### config.mk
export PLATFORM = ihp-sg13g2
export DESIGN_NAME = instr_mem_seq
export DESIGN_NICKNAME = d
export VERILOG_FILES = /design/src/rtl/imem_pkg.sv /design/src/rtl/imem_ram.sv /design/src/rtl/instr_mem_seq.sv
export SDC_FILE = /design/constraint.sdc
export NUM_CORES = 1
export LEC_CHECK = 0
export ABC_AREA = 1
export CAP_MARGIN = 20
export CORE_MARGIN = 20
export CORE_UTILIZATION = 25
export CTS_CLUSTER_DIAMETER = 60
export DETAILED_ROUTE_END_ITERATION = 12
export DONT_BUFFER_PORTS = 1
export GPL_TIMING_DRIVEN = 0
export SYNTH_ARGS = -nofsm -noshare
export SYNTH_HDL_FRONTEND = slang
export SYNTH_SLANG_ARGS = --single-unit
### constraint.sdc
create_clock -name clk -period 3.1 [get_ports clk]
set_input_delay 0.31 -clock clk [delete_from_list [all_inputs] [get_ports clk]]
set_output_delay 0.31 -clock clk [all_outputs]
set_load 0.01 [all_outputs]
### src/rtl/imem_pkg.sv
// Shared constants, FSM state type and boot image for the instruction memory.
// The boot image is only written into memory when IMEM_BOOT_IMAGE_EN is defined.
package imem_pkg;

  localparam int IMEM_ADDR_W = 5;
  localparam int IMEM_DATA_W = 32;

  typedef enum logic [0:0] {
    ST_INIT = 1'b0,
    ST_RUN  = 1'b1
  } imem_state_e;

  localparam int BOOT_LEN = 3;
  localparam logic [BOOT_LEN-1:0][31:0] BOOT_IMAGE = {32'h00221820, 32'h3402000C, 32'h20010008};

  // Boot word for a given word index; zero beyond the end of the image
  function automatic logic [31:0] boot_word(input logic [31:0] idx);
    logic [31:0] w;
    w = 32'h0000_0000;
    for (int i = 0; i < BOOT_LEN; i++) begin
      w = (idx == 32'(i)) ? BOOT_IMAGE[i[1:0]] : w;
    end
    return w;
  endfunction

endpackage

### src/rtl/imem_ram.sv
// Instruction storage: one synchronous write port and one synchronous
// read-first read port (a same-edge write is not seen by the read).
module imem_ram
  import imem_pkg::*;
#(
  parameter int ADDR_W = IMEM_ADDR_W,
  parameter int DATA_W = IMEM_DATA_W
) (
  input  logic              clk,
  input  logic              rst_n,
  input  logic              we,
  input  logic [ADDR_W-1:0] waddr,
  input  logic [DATA_W-1:0] wdata,
  input  logic              re,
  input  logic [ADDR_W-1:0] raddr,
  output logic [DATA_W-1:0] rdata
);

  logic [DATA_W-1:0] mem_r [2**ADDR_W];
  logic [DATA_W-1:0] rdata_r;

  // Write port
  always_ff @(posedge clk) begin
    if (we) begin
      mem_r[waddr] <= wdata;
    end
  end

  // Read port; the output register is cleared so no X leaves after reset
  always_ff @(posedge clk) begin
    if (!rst_n) begin
      rdata_r <= {DATA_W{1'b0}};
    end else if (re) begin
      rdata_r <= mem_r[raddr];
    end
  end

  assign rdata = rdata_r;

endmodule

### src/rtl/instr_mem_seq.sv
// Instruction memory with an INIT sweep after reset, a 1-cycle fetch port with
// valid/ready result holding, and a program write port. Macro: IMEM_BOOT_IMAGE_EN.
module instr_mem_seq
  import imem_pkg::*;
#(
  parameter int ADDR_W = IMEM_ADDR_W,
  parameter int DATA_W = IMEM_DATA_W
) (
  input  logic              clk,
  input  logic              rst_n,
  input  logic              fetch_req,
  input  logic [31:0]       fetch_addr,
  output logic              fetch_ready,
  output logic              instr_valid,
  input  logic              instr_ready,
  output logic [DATA_W-1:0] instr,
  output logic              fetch_err,
  input  logic              prog_we,
  input  logic [ADDR_W-1:0] prog_addr,
  input  logic [DATA_W-1:0] prog_data,
  output logic              init_done
);

  localparam logic [ADDR_W-1:0] LAST_IDX = {ADDR_W{1'b1}};

  imem_state_e       state_r;
  logic [ADDR_W-1:0] init_cnt_r;
  logic              instr_valid_r;
  logic              fetch_err_r;
  logic              init_done_r;

  logic              fetch_ready_s;
  logic              addr_err_s;
  logic              accept_s;
  logic              ram_we_s;
  logic [ADDR_W-1:0] ram_waddr_s;
  logic [DATA_W-1:0] ram_wdata_s;
  logic [DATA_W-1:0] init_data_s;
  logic [DATA_W-1:0] ram_rdata_s;

  assign fetch_ready_s = (state_r == ST_RUN) && (!instr_valid_r || instr_ready);
  assign addr_err_s    = (|fetch_addr[1:0]) || (|fetch_addr[31:ADDR_W+2]);
  assign accept_s      = fetch_req && fetch_ready_s;

`ifdef IMEM_BOOT_IMAGE_EN
  assign init_data_s = DATA_W'(boot_word(32'(init_cnt_r)));
`else
  assign init_data_s = {DATA_W{1'b0}};
`endif

  // Write port owner: the INIT sweep, otherwise the program port
  always_comb begin
    ram_we_s    = 1'b0;
    ram_waddr_s = init_cnt_r;
    ram_wdata_s = init_data_s;
    case (state_r)
      ST_INIT: begin
        ram_we_s    = 1'b1;
        ram_waddr_s = init_cnt_r;
        ram_wdata_s = init_data_s;
      end
      ST_RUN: begin
        ram_we_s    = prog_we;
        ram_waddr_s = prog_addr;
        ram_wdata_s = prog_data;
      end
      default: begin
        ram_we_s    = 1'b0;
        ram_waddr_s = init_cnt_r;
        ram_wdata_s = init_data_s;
      end
    endcase
  end

  imem_ram #(
    .ADDR_W(ADDR_W),
    .DATA_W(DATA_W)
  ) u_ram (
    .clk  (clk),
    .rst_n(rst_n),
    .we   (ram_we_s),
    .waddr(ram_waddr_s),
    .wdata(ram_wdata_s),
    .re   (accept_s && !addr_err_s),
    .raddr(fetch_addr[ADDR_W+1:2]),
    .rdata(ram_rdata_s)
  );

  // INIT/RUN sequencing and the result handshake state
  always_ff @(posedge clk) begin
    if (!rst_n) begin
      state_r       <= ST_INIT;
      init_cnt_r    <= {ADDR_W{1'b0}};
      instr_valid_r <= 1'b0;
      fetch_err_r   <= 1'b0;
      init_done_r   <= 1'b0;
    end else begin
      case (state_r)
        ST_INIT: begin
          init_cnt_r <= init_cnt_r + ADDR_W'(1);
          if (init_cnt_r == LAST_IDX) begin
            state_r     <= ST_RUN;
            init_done_r <= 1'b1;
          end else begin
            state_r     <= ST_INIT;
            init_done_r <= 1'b0;
          end
        end
        ST_RUN: begin
          if (accept_s) begin
            instr_valid_r <= 1'b1;
            fetch_err_r   <= addr_err_s;
          end else if (instr_ready) begin
            instr_valid_r <= 1'b0;
          end else begin
            instr_valid_r <= instr_valid_r;
          end
        end
        default: begin
          state_r       <= ST_INIT;
          init_cnt_r    <= {ADDR_W{1'b0}};
          instr_valid_r <= 1'b0;
          fetch_err_r   <= 1'b0;
          init_done_r   <= 1'b0;
        end
      endcase
    end
  end

  // Error results carry a zero instruction regardless of the RAM output
  assign instr       = fetch_err_r ? {DATA_W{1'b0}} : ram_rdata_s;
  assign fetch_err   = fetch_err_r;
  assign instr_valid = instr_valid_r;
  assign init_done   = init_done_r;
  assign fetch_ready = fetch_ready_s;

endmodule

Yosys cells after proc, flatten, opt, wreduce, memory -nomap -nowiden
Memory sizes are Yosys's and may differ from the RTL's. A register that Yosys moved wholly into a read port is not among the register bits. Index checks and enable logic that the tools add are counted.

Input bits: 74. Bits in writable memories: 1024. Output and inout bits: 36. Register bits: 9. Memories kept: 1.

Equal/unequal tests: 1. Reductions and logical operators: 13. Add/sub/neg operators: 1. Mux-type cells: 10. Bitwise operators: 1.

Memories: u_ram.mem_r (words 32, bits a word 32, rd ports 1, clocked after Yosys merged registers in 1, write ports 1, RTL line imem_ram.sv:19) `logic [DATA_W-1:0] mem_r [2**ADDR_W];`.

Operator list (count): one-hot mux 32 bit (2 select lines) (1); two-way mux 32 bit (1); OR reduction 25 bit (1); one-hot mux 5 bit (2 select lines) (1); two-way mux 1 bit (6); adder 5 x 1 -> 5 bit (second input constant) (1); == test 5 bit (second input constant) (1); AND reduction 2 bit (2); logical AND 1 bit (3); logical NOT 1 bit (3); logical OR 1 bit (2); one-hot mux 1 bit (2 select lines) (1); nonzero test 2 bit (1); OR reduction 2 bit (1); inverter 1 bit (1).

Depth between registers and ports, before layout
Gate-level depths: netlist of the first run.

Word-level depth: 6. Mapped depth: 14. Gate-level depth less buffers: 11.

Modules after synthesis
A second synthesis of the first run with hierarchy kept.

Cell total of the unflattened synthesis: 6324. Area total of the unflattened synthesis: 100356.3 µm².

Modules (own cells, without submodules): imem_ram (instances 1, cells each 6136, area each 98536.4 µm²); instr_mem_seq (instances 1, cells each 188, area each 1819.8 µm²).

Least setup slack after synthesis of the first run
No wires, ideal clock.

Path kind: input port to flip-flop. Start point: in fetch_addr[4]. End point: reg u_ram.rdata_r[14], in the netlist u_ram.rdata[14] (read register of u_ram.mem_r). Path slack: 1.873 ns. Buffers on the path: 5. Data arrival time: 1.109 ns. Cell stages on the path: 12. Data required time: 2.982 ns. Path through: buf_8 > inv_2 > buf_8 > buf_16 > buf_8 > buf_8 > nand3b_1 > nand3_1 > nand3_1 > nand3_1 > nand3_1 > nand2_2.

RTL lines: from (decl) (RTL line instr_mem_seq.sv:12) `input logic [31:0] fetch_addr,`; to (decl) (RTL line imem_ram.sv:20) `logic [DATA_W-1:0] rdata_r;`.

==> results of run 1 <==
-- layer usage --
metal   part of all wire, %  vias up  track usage [%]
Metal5                  2.4        -            0.621
Metal4                   18      550             4.24
Metal3                   41     4727             17.5
Metal2                   38    26078             24.0
Metal1                    -    23815                -
-- final cells by class --
type                            instances  area (µm²)  area share (%)
Sequential cell                      1065       52200            42.4
Multi-Input combinational cell       4364       36800            30.0
Buffer                                603       11100            9.06
Clock buffer                          217        9730            7.92
Tie cell                             1065        7730            6.29
Timing Repair Buffer                  553        4040            3.29
Inverter                              172         992           0.808
Clock inverter                         32         230           0.187
Antenna cell                            5        27.2          0.0221
-- cells by family after synthesis --
logic type | Yosys count | share of synthesized area [%]
buf+inv | 775 | 12.0
flops | 1065 | 51.6
compound gates | 1153 | 10.4
simple gates | 3211 | 26.1
other cells | 1 | 0.00718
-- power by group --
part	internal (mW)	switching [mW]	total, mW
Sequential	18.6	0.00278	18.6
Clock	10.1	4.94	15.1
Combinational	0.527	1.55	2.07
Total	29.3	6.49	35.8
-- worst max-delay path, cell delays in order --
cell and delay, ns:
buf_8 0.08, buf_8 0.10, buf_1 0.33, buf_8 0.17, buf_1 0.35, buf_4 0.28
buf_1 0.49, nand2b_1 0.14, nand3b_1 0.10, nand3_1 0.25, nand3_1 0.11, nand3_1 0.20
nand3_1 0.25, nand2_2 0.07
-- sequential cells by signal, summed over array words and instances (netlist names) --
signal       cells
state_r          1
init_cnt_r       5
fetch_err        1
instr_valid      1
u_ram.rdata     32
u_ram.mem_r   1024
init_done        1
-- cells in the final DEF, fill, tap and decap left out --
master and instances:
buf_16 276, nor4_1 5, buf_2 102, a21oi_2 5, nand3_1 697, tiehi 1065
nand4_1 3, a21oi_1 83, nand2b_1 317, dfrbpq_1 1065, nor3_1 17, nor3_2 1
antennanp 5, inv_4 7, inv_16 1, nand2_1 1670, buf_1 692, and2_1 1
o21ai_1 1065, dlygate4sd3_1 3, buf_4 75, nand2_2 64, nor2b_1 37, nor2_2 14
buf_8 225, inv_2 25, nor2_1 240, nand3b_1 145, inv_1 171
-- what timing repair did --
item	CTS	global route
setup endpoints to repair	3	183
hold endpoints to repair	4	0
resized for setup	1	1
hold buffers	3	0
setup buffers	0	0
-- how the worst max path moves through the flow --
stage	end	slack [ns]	startpoint
final	u_ram.rdata[15]	0.17	fetch_addr[4]
after global placement	u_ram.rdata[16]	0.80	fetch_addr[2]
after CTS	u_ram.mem_r[2][13]	0.02	state_r
after floorplan	u_ram.rdata[14]	1.87	fetch_addr[4]
after detailed placement	u_ram.rdata[15]	-0.15	fetch_addr[4]
after global routing	u_ram.mem_r[2][13]	0.05	state_r
-- metrics by stage --
| stage | hold WS, ns | std cells | TNS, ns |
|---|---|---|---|
| 6_report | 0.154 | 8076 | 0 |
| 5_1_grt | 0.0486 | 8074 | 0 |
| 4_1_cts | 0.0415 | 8071 | 0 |
| 3_5_place_dp | 0.278 | 7819 | -0.633 |
| 3_3_place_gp | 0.274 | 7269 | 0 |
| 2_1_floorplan | 0.264 | 7269 | 0 |
==> impl_metrics.tcl, run 1 <==
set metrics [dict create \
    status "finished with violations" \
    violations "max-fanout violations" \
    vias 55170 \
    clk_path_buf_depth 4 \
    cp-end-kind "flop" \
    synthFlopType "dfrbpq_1" \
    fp-row-count 167 \
    drt_iter0_drc 6981 \
    wl_um 417000 \
    cp_max_fo 8 \
    cts_tree "done" \
    ys_ff_latch 1065 \
    synthDistinctLibCells 27 \
    reg2reg_depth 15 \
    die_area_mm2 0.457 \
    post-place-ws_ns -0.151 \
    clock_skew_ns 0.0158 \
    peakVddDrop_mv 8.18 \
    power.density_mw_per_mm2 291 \
    tightestPinTransition_ns 0.890 \
    drive_gt1_share_pct 9.85 \
    synth_top_cells_by_count "1670 x nand2_1, 1065 x dfrbpq_1, 1065 x o21ai_1" \
    hold_class "in2reg" \
    critical_path_class "in2reg" \
    coreArea_mm2 0.401 \
    fin_crit_sh_pct 94.6 \
    hold_viol 0 \
    netlist_area_mm2 0.101 \
    cp.required_ns 3.41 \
    nWellTaps 0 \
    numCtsBuffers 195 \
    final_antenna_net_count 0 \
    synthToLayoutAreaGrowth_pct 21.5 \
    grt_use_total_pct 11.4 \
    htree_levels 5 \
    ys_warn_count 1 \
    slew_headroom_pct 64.5 \
    synth_top_cell_area_share_pct 51.6 \
    die_h_um 676 \
    grt_max_degree 17 \
    metal3_length_um 173000 \
    total_leakage_power_nw 18100 \
    start_kind "input pin" \
    final_area_mm2 0.123 \
    whs_path_depth 3 \
    fmax_mhz 341 \
    dpl_cell_area_mm2 0.113 \
    grt_pass1_wl_um 534000 \
    slew_viol_final 0 \
    drv_fanout 1 \
    synth_area_per_cell_um2 16.3 \
    wl_per_cell_um 51.6 \
    cap_violations 0 \
    seq_area_frac_synth_pct 51.6 \
    metal4_wirelength_um 74600 \
    worst_slack_ns 0.166 \
    cts_root_buffer "buf_16" \
    clkLatencyLatePin_ns 0.44 \
    start_util_pct 25.2 \
    pin_count 110 \
    reg2reg_to "u_ram.mem_r[20][17]" \
    drcViolationCount 0 \
    io_buffers 0 \
    worstHoldStart "prog_data[0]" \
    total_power_mw 35.8 \
    setup_viol 0 \
    r2r_setup_slack_ns 0.28 \
    via_per_inst 6.83 \
    fill_cells 26358 \
    synth_cells 6205 \
    clock_sinks 1065 \
    fp.dieW_um 676 \
    ys_top_cells_by_area "dfrbpq_1 52%, nand2_1 12%, o21ai_1 9.6%, nand3_1 6.3%, buf_8 5.1%" \
    final_nets 8093 \
    first_pass_iters 5 \
    cp.arrival_ns 3.25 \
    antenna_found_initial 16 \
    hpwl_um 340000 \
    synth_top_cell_by_area "dfrbpq_1" \
    fin_crit_ns 2.93 \
    gp_congestion 0.532 \
    worst_hold_path.endpoint "u_ram.mem_r[2][0]" \
    grt_pass1_vias 49505 \
    r2r-start "state_r" \
    wl_metal2_um 159000 \
    overflow 0 \
    cts.clk_slew.worst_paths_ns 0.02 \
    fin_util_pct 30.6 \
    rsz0062_at_grt "no" \
    synth_most_common_cell "nand2_1" \
]
No activity file was read; power rests on OpenSTA's default activity.
==> run 2, diff against run 1 <==
ABC_AREA = unset   (was 1)
==> impl_metrics.tcl, run 2 <==
set metrics [dict create \
    netlist_area_mm2 0.0934 \
    r2r_setup_slack_ns 0.35 \
    p_clk_share_pct 42.5 \
    whs_path_depth 3 \
    top_register "u_ram.mem_r" \
    grt_use_total_pct 9.26 \
    intPower_mw 29.6 \
    cts_setup_buffers 0 \
    io_buffers 0 \
    antenna_found_initial 5 \
    pin_count 110 \
    fill_cells 23523 \
    synth_top_cell_by_area "dfrbpq_1" \
    grt_max_degree 17 \
    die_h_um 651 \
    grt_pass1_vias 39890 \
    critPathSlowestCell "buf_1" \
    final_nets 6163 \
    hpwl_um 255000 \
    synth_compound_area_share_pct 11.3 \
    clock_skew_ns 0.0105 \
    cp.required_ns 3.40 \
    cp.depth 12 \
    slew_headroom_pct 64.0 \
    grt_pass1_wl_um 414000 \
    synthToLayoutAreaGrowth_pct 22.4 \
    max_stage_delay_ns 0.46 \
    fp-row-count 160 \
    clk_path_buf_depth 4 \
    peakVddDrop_mv 10.1 \
    fin_crit_sh_pct 102 \
    metal3_usage_pct 14.5 \
    swShare_pct 16.4 \
    violations "max-fanout violations, negative setup slack" \
    reg2reg_depth 13 \
    ys_warn_count 1 \
    drive_gt1_share_pct 10.1 \
    total_leakage_power_nw 16700 \
    synthSimpleGateAreaFrac_pct 11.5 \
    ys_top_cells_by_area "dfrbpq_1 56%, o21ai_1 11%, mux4_1 11%, nand2_1 8.5%, buf_16 3.4%" \
    drcViolationCount 0 \
    drt_iter0_drc 4281 \
    cp-end-kind "flop" \
    pwr-share-seq_pct 53.1 \
    power.density_mw_per_mm2 310 \
    numCtsBuffers 193 \
    fin_util_pct 30.9 \
    crit_path_start "fetch_addr[2]" \
    seq_area_frac_synth_pct 55.9 \
    layout_commonest_cell "o21ai_1" \
    nWellTaps 0 \
    start_util_pct 25.3 \
    largest_reg_flops 1024 \
    grt.busiest_layer "Metal2" \
    cts.clk_slew.worst_paths_ns 0.02 \
    overflow 0 \
    drv_fanout 2 \
    worst_slack_ns -0.0531 \
    critPathBufInv 9 \
    fp.dieW_um 651 \
    fin_crit_ns 3.15 \
    synth_top_cells_by_count "1102 x o21ai_1, 1100 x nand2_1, 1065 x dfrbpq_1" \
    clock_sinks 1065 \
    hold_class "in2reg" \
    tightestPinTransition_ns 0.903 \
    via_per_inst 6.80 \
    cts_tree "done" \
    r2r-start "state_r" \
    synth_area_per_cell_um2 21.2 \
    status "finished with violations" \
    crit_family "buffers and inverters" \
    wl_um 315000 \
    synth_most_common_cell "o21ai_1" \
    start_kind "input pin" \
    power_switching_mw 5.80 \
    comb_power_share_pct 4.4 \
    muxShareOfSynthArea_pct 11.5 \
    clkLatencyLatePin_ns 0.42 \
    setup_tns_ns -0.0531 \
    grt_use_metal2_pct 20.8 \
    synth_top_cell_area_share_pct 55.9 \
    reg2reg_to "u_ram.mem_r[22][22]" \
    slew_viol_final 0 \
    rsz0062_at_grt "no" \
    synth_comb_area_leader "multiplexers" \
    die_area_mm2 0.424 \
    cp.arrival_ns 3.45 \
    fmax_mhz 317 \
    cp_max_fo 8 \
    htree_levels 5 \
    final_antenna_net_count 0 \
    hold_viol 0 \
    crit_chain "buf_8, buf_8, buf_1, buf_8, buf_2, buf_4, buf_2, buf_4, buf_1, o21ai_1, a221oi_1, a21o_1" \
    synthDistinctLibCells 35 \
    synthFlopType "dfrbpq_1" \
    wl_per_cell_um 51.3 \
    final_cell_mix "1102 x o21ai_1, 1100 x nand2_1, 1065 x dfrbpq_1, 1065 x tiehi, 547 x buf_1" \
    setup_viol 1 \
    coreArea_mm2 0.370 \
    cp-endpoint "u_ram.rdata[11]" \
    vias 41784 \
    gp_congestion 0.508 \
    synth_xor_area_share_pct 0.0622 \
    synth_cells 4407 \
    first_pass_iters 5 \
    cap_violations 0 \
    critical_path_class "in2reg" \
    ys_ff_latch 1065 \
    crit_top_cell "buf_8" \
    grtUsagemetal4_pct 2.26 \
    cts_root_buffer "buf_16" \
]
-- run 2: stage by stage --
stage	power, mW	setup slack (ns)	hold WS [ns]	cells	cell area, µm²
5_1_grt	35.9	0.0214	0.0317	6146	114000
6_report	35.4	-0.0531	0.134	6146	114000
3_3_place_gp	20.3	0.712	0.270	5471	101000
3_5_place_dp	20.5	-1.23	0.273	5891	104000
4_1_cts	35.2	0.00762	0.0403	6140	114000
2_1_floorplan	19.9	1.75	0.258	5471	101000
-- run 2: layer usage --
metal,routed length (µm),share of wire [%]
Metal2,140000,44
Metal3,136000,43
Metal4,36200,11
Metal5,3400,1.1
-- run 2: kinds of logic after synthesis --
group	count (synthesis)
and+or+nand+nor	1391
AOI/OAI and AO/OA	1147
DFF	1065
buffers and inverters	495
muxes	304
xor gates and xnor gates	4
other	1
-- run 2: how the worst min path moves through the flow --
stage	start	to	slack [ns]
2_1_floorplan	u_ram.rdata[20]	u_ram.rdata[20]	0.26
3_3_place_gp	u_ram.mem_r[18][0]	u_ram.mem_r[18][0]	0.27
3_5_place_dp	u_ram.mem_r[22][27]	u_ram.mem_r[22][27]	0.27
4_1_cts	fetch_req	instr_valid	0.04
5_1_grt	fetch_req	instr_valid	0.03
6_report	rst_n	init_cnt_r[1]	0.13
-- run 2: tightest hold or removal path: stages --
cell	delay (ns)
inv_1	0.04
buf_1	0.12
nor2_1	0.05
-- run 2: power groups by stage --
stage | clock (mW) | combinational (mW) | sequential, mW
2_1_floorplan | 0 | 0.920 | 19.0
3_3_place_gp | 0 | 1.34 | 19.0
3_5_place_dp | 0 | 1.49 | 19.0
4_1_cts | 14.9 | 1.49 | 18.8
5_1_grt | 15.4 | 1.61 | 18.8
6_report | 15.1 | 1.55 | 18.8
-- run 2: final cells by class --
| cell class | count | area (µm²) | area share (%) |
|---|---|---|---|
| clock inverter | 27 | 174 | 0.152 |
| inverter | 12 | 67.1 | 0.0587 |
| timing repair buffer | 423 | 3110 | 2.72 |
| tie | 1065 | 7730 | 6.76 |
| antenna | 5 | 27.2 | 0.0238 |
| clock buffer | 220 | 9850 | 8.62 |
| sequential | 1065 | 52200 | 45.7 |
| multi-input combinational | 2846 | 32100 | 28.1 |
| buffer | 483 | 9080 | 7.94 |
-- run 2: what timing repair did --
action,in CTS,in global routing
resized for setup,8,5
hold endpoints to repair,2,0
pin swaps,0,0
hold buffers,2,0
endpoints found under the setup margin,21,10
==> run 3, diff against run 2 <==
PLACE_DENSITY = 0.37   (was unset)
clock period = 4 ns   (was 3.1 ns; I/O delays follow)
==> impl_metrics.tcl, run 3 (same netlist as run 2, synthesis figures left out) <==
set metrics [dict create \
    wl_um 378000 \
    cts_setup_buffers 0 \
    slew_headroom_pct 63.7 \
    fp-row-count 160 \
    power.density_mw_per_mm2 257 \
    cap_violations 0 \
    io_buffers 0 \
    r2r-start "state_r" \
    r2r_setup_slack_ns 1.17 \
    critical_path_class "in2reg" \
    post-place-ws_ns -1.06 \
    fin_util_pct 31.7 \
    peakVddDrop_mv 11.6 \
    clock_sinks 1065 \
    gp_congestion 0.469 \
    coreArea_mm2 0.370 \
    clkLatencyLatePin_ns 0.46 \
    whs_ns 0.168 \
    grt_max_degree 17 \
    overflow 0 \
    worstHoldStart "rst_n" \
    vias 40030 \
    start_util_pct 25.3 \
    cts_root_buffer "buf_16" \
    metal4_wirelength_um 20700 \
    grt_use_total_pct 11.2 \
    metal3_length_um 174000 \
    violations "max-fanout violations" \
    hold_class "in2reg" \
    tightestPinTransition_ns 0.910 \
    reg2reg_depth 12 \
    htree_levels 5 \
    grt_pass1_wl_um 475000 \
    wl_per_cell_um 60.2 \
    clk_path_buf_depth 4 \
    grt_pass1_vias 39880 \
    cts_tree "done" \
    antenna_found_initial 22 \
    drv_fanout 3 \
    nWellTaps 0 \
    numCtsBuffers 225 \
    final_area_mm2 0.117 \
    via_per_inst 6.38 \
    cp-end-kind "flop" \
    setup_viol 0 \
    final_nets 6207 \
    clock_skew_ns 0.0127 \
    worst_slack_ns 0.190 \
    cts.clk_slew.worst_paths_ns 0.02 \
    synthToLayoutAreaGrowth_pct 25.6 \
    dpl_cell_area_mm2 0.104 \
    die_area_mm2 0.424 \
    reg2reg_to "u_ram.mem_r[7][31]" \
    die_h_um 651 \
    worst_hold_path.endpoint "init_cnt_r[4]" \
    rsz0062_at_grt "no" \
    final_cell_mix "1102 x o21ai_1, 1100 x nand2_1, 1065 x dfrbpq_1, 1065 x tiehi, 557 x buf_1" \
    hpwl_um 307000 \
    top_register "u_ram.mem_r" \
    first_pass_iters 5 \
    final_antenna_net_count 0 \
    fp.dieW_um 651 \
    fill_cells 23789 \
    largest_reg_flops 1024 \
    drcViolationCount 0 \
    fin_crit_sh_pct 95.3 \
    start_kind "input pin" \
    layout_commonest_cell "o21ai_1" \
    drive_gt1_share_pct 11.5 \
    cp.required_ns 4.34 \
    fmax_mhz 262 \
    slew_viol_final 0 \
    pin_count 110 \
    hold_viol 0 \
    wl_metal2_um 182000 \
    status "finished with violations" \
    total_leakage_power_nw 16600 \
    whs_path_depth 3 \
    drt_iter0_drc 3384 \
    cp.arrival_ns 4.15 \
    fin_crit_ns 3.81 \
    cp_max_fo 8 \
]
run 3: stage by stage:
| stage | total power, mW | setup TNS (ns) | std cells |
|---|---|---|---|
| 6_report | 30.2 | 0 | 6273 |
| 5_1_grt | 30.7 | 0 | 6266 |
| 4_1_cts | 30.2 | 0 | 6263 |
| 3_5_place_dp | 16.0 | -15.03 | 5901 |
| 3_3_place_gp | 15.8 | 0 | 5471 |
| 2_1_floorplan | 15.4 | 0 | 5471 |
run 3: area by class of cell:
class                      count  area [µm²]  share of cell area, %
timing repair buffer         435        3380                   2.88
clock buffer                 286       12200                   10.4
antenna                        7        38.1                 0.0325
clock inverter                74         535                  0.456
multi-input combinational   2846       32100                   27.3
sequential                  1065       52200                   44.5
inverter                      12        67.1                 0.0572
buffer                       483        9080                   7.74
tie                         1065        7730                   6.59
run 3: layer usage:
metal   track usage, %  part of all wire, %
Metal4           0.955                  5.5
Metal5               0                0.094
Metal2            25.6                   48
Metal3            18.9                   46
run 3: worst max-delay path: stages:
cell      delay [ns]
buf_8           0.07
buf_8           0.08
buf_1           0.36
buf_8           0.20
buf_2           0.36
buf_4           0.26
buf_1           0.54
buf_4           0.31
buf_1           0.58
o21ai_1         0.30
a221oi_1        0.47
a21o_1          0.16
run 3: timing repair:
item | in CTS | in global routing
hold buffers | 2 | 0
setup endpoints to repair | 13 | 0
hold endpoints to repair | 2 | 0
resized for setup | 3 | 0
run 3: worst max path at each step:
stage | from | to | slack, ns
2_1_floorplan | fetch_addr[4] | u_ram.rdata[7] | 2.56
3_3_place_gp | fetch_addr[4] | u_ram.rdata[10] | 0.97
3_5_place_dp | fetch_addr[4] | u_ram.rdata[13] | -1.06
4_1_cts | fetch_addr[2] | u_ram.rdata[11] | 0.26
5_1_grt | fetch_addr[2] | u_ram.rdata[11] | 0.12
6_report | fetch_addr[2] | u_ram.rdata[11] | 0.19
run 3: where the power goes:
part           switching (mW)  internal, mW
Sequential             0.0327          14.6
Combinational           0.787         0.496
Clock                    4.43          9.86
Total                    5.25          24.9
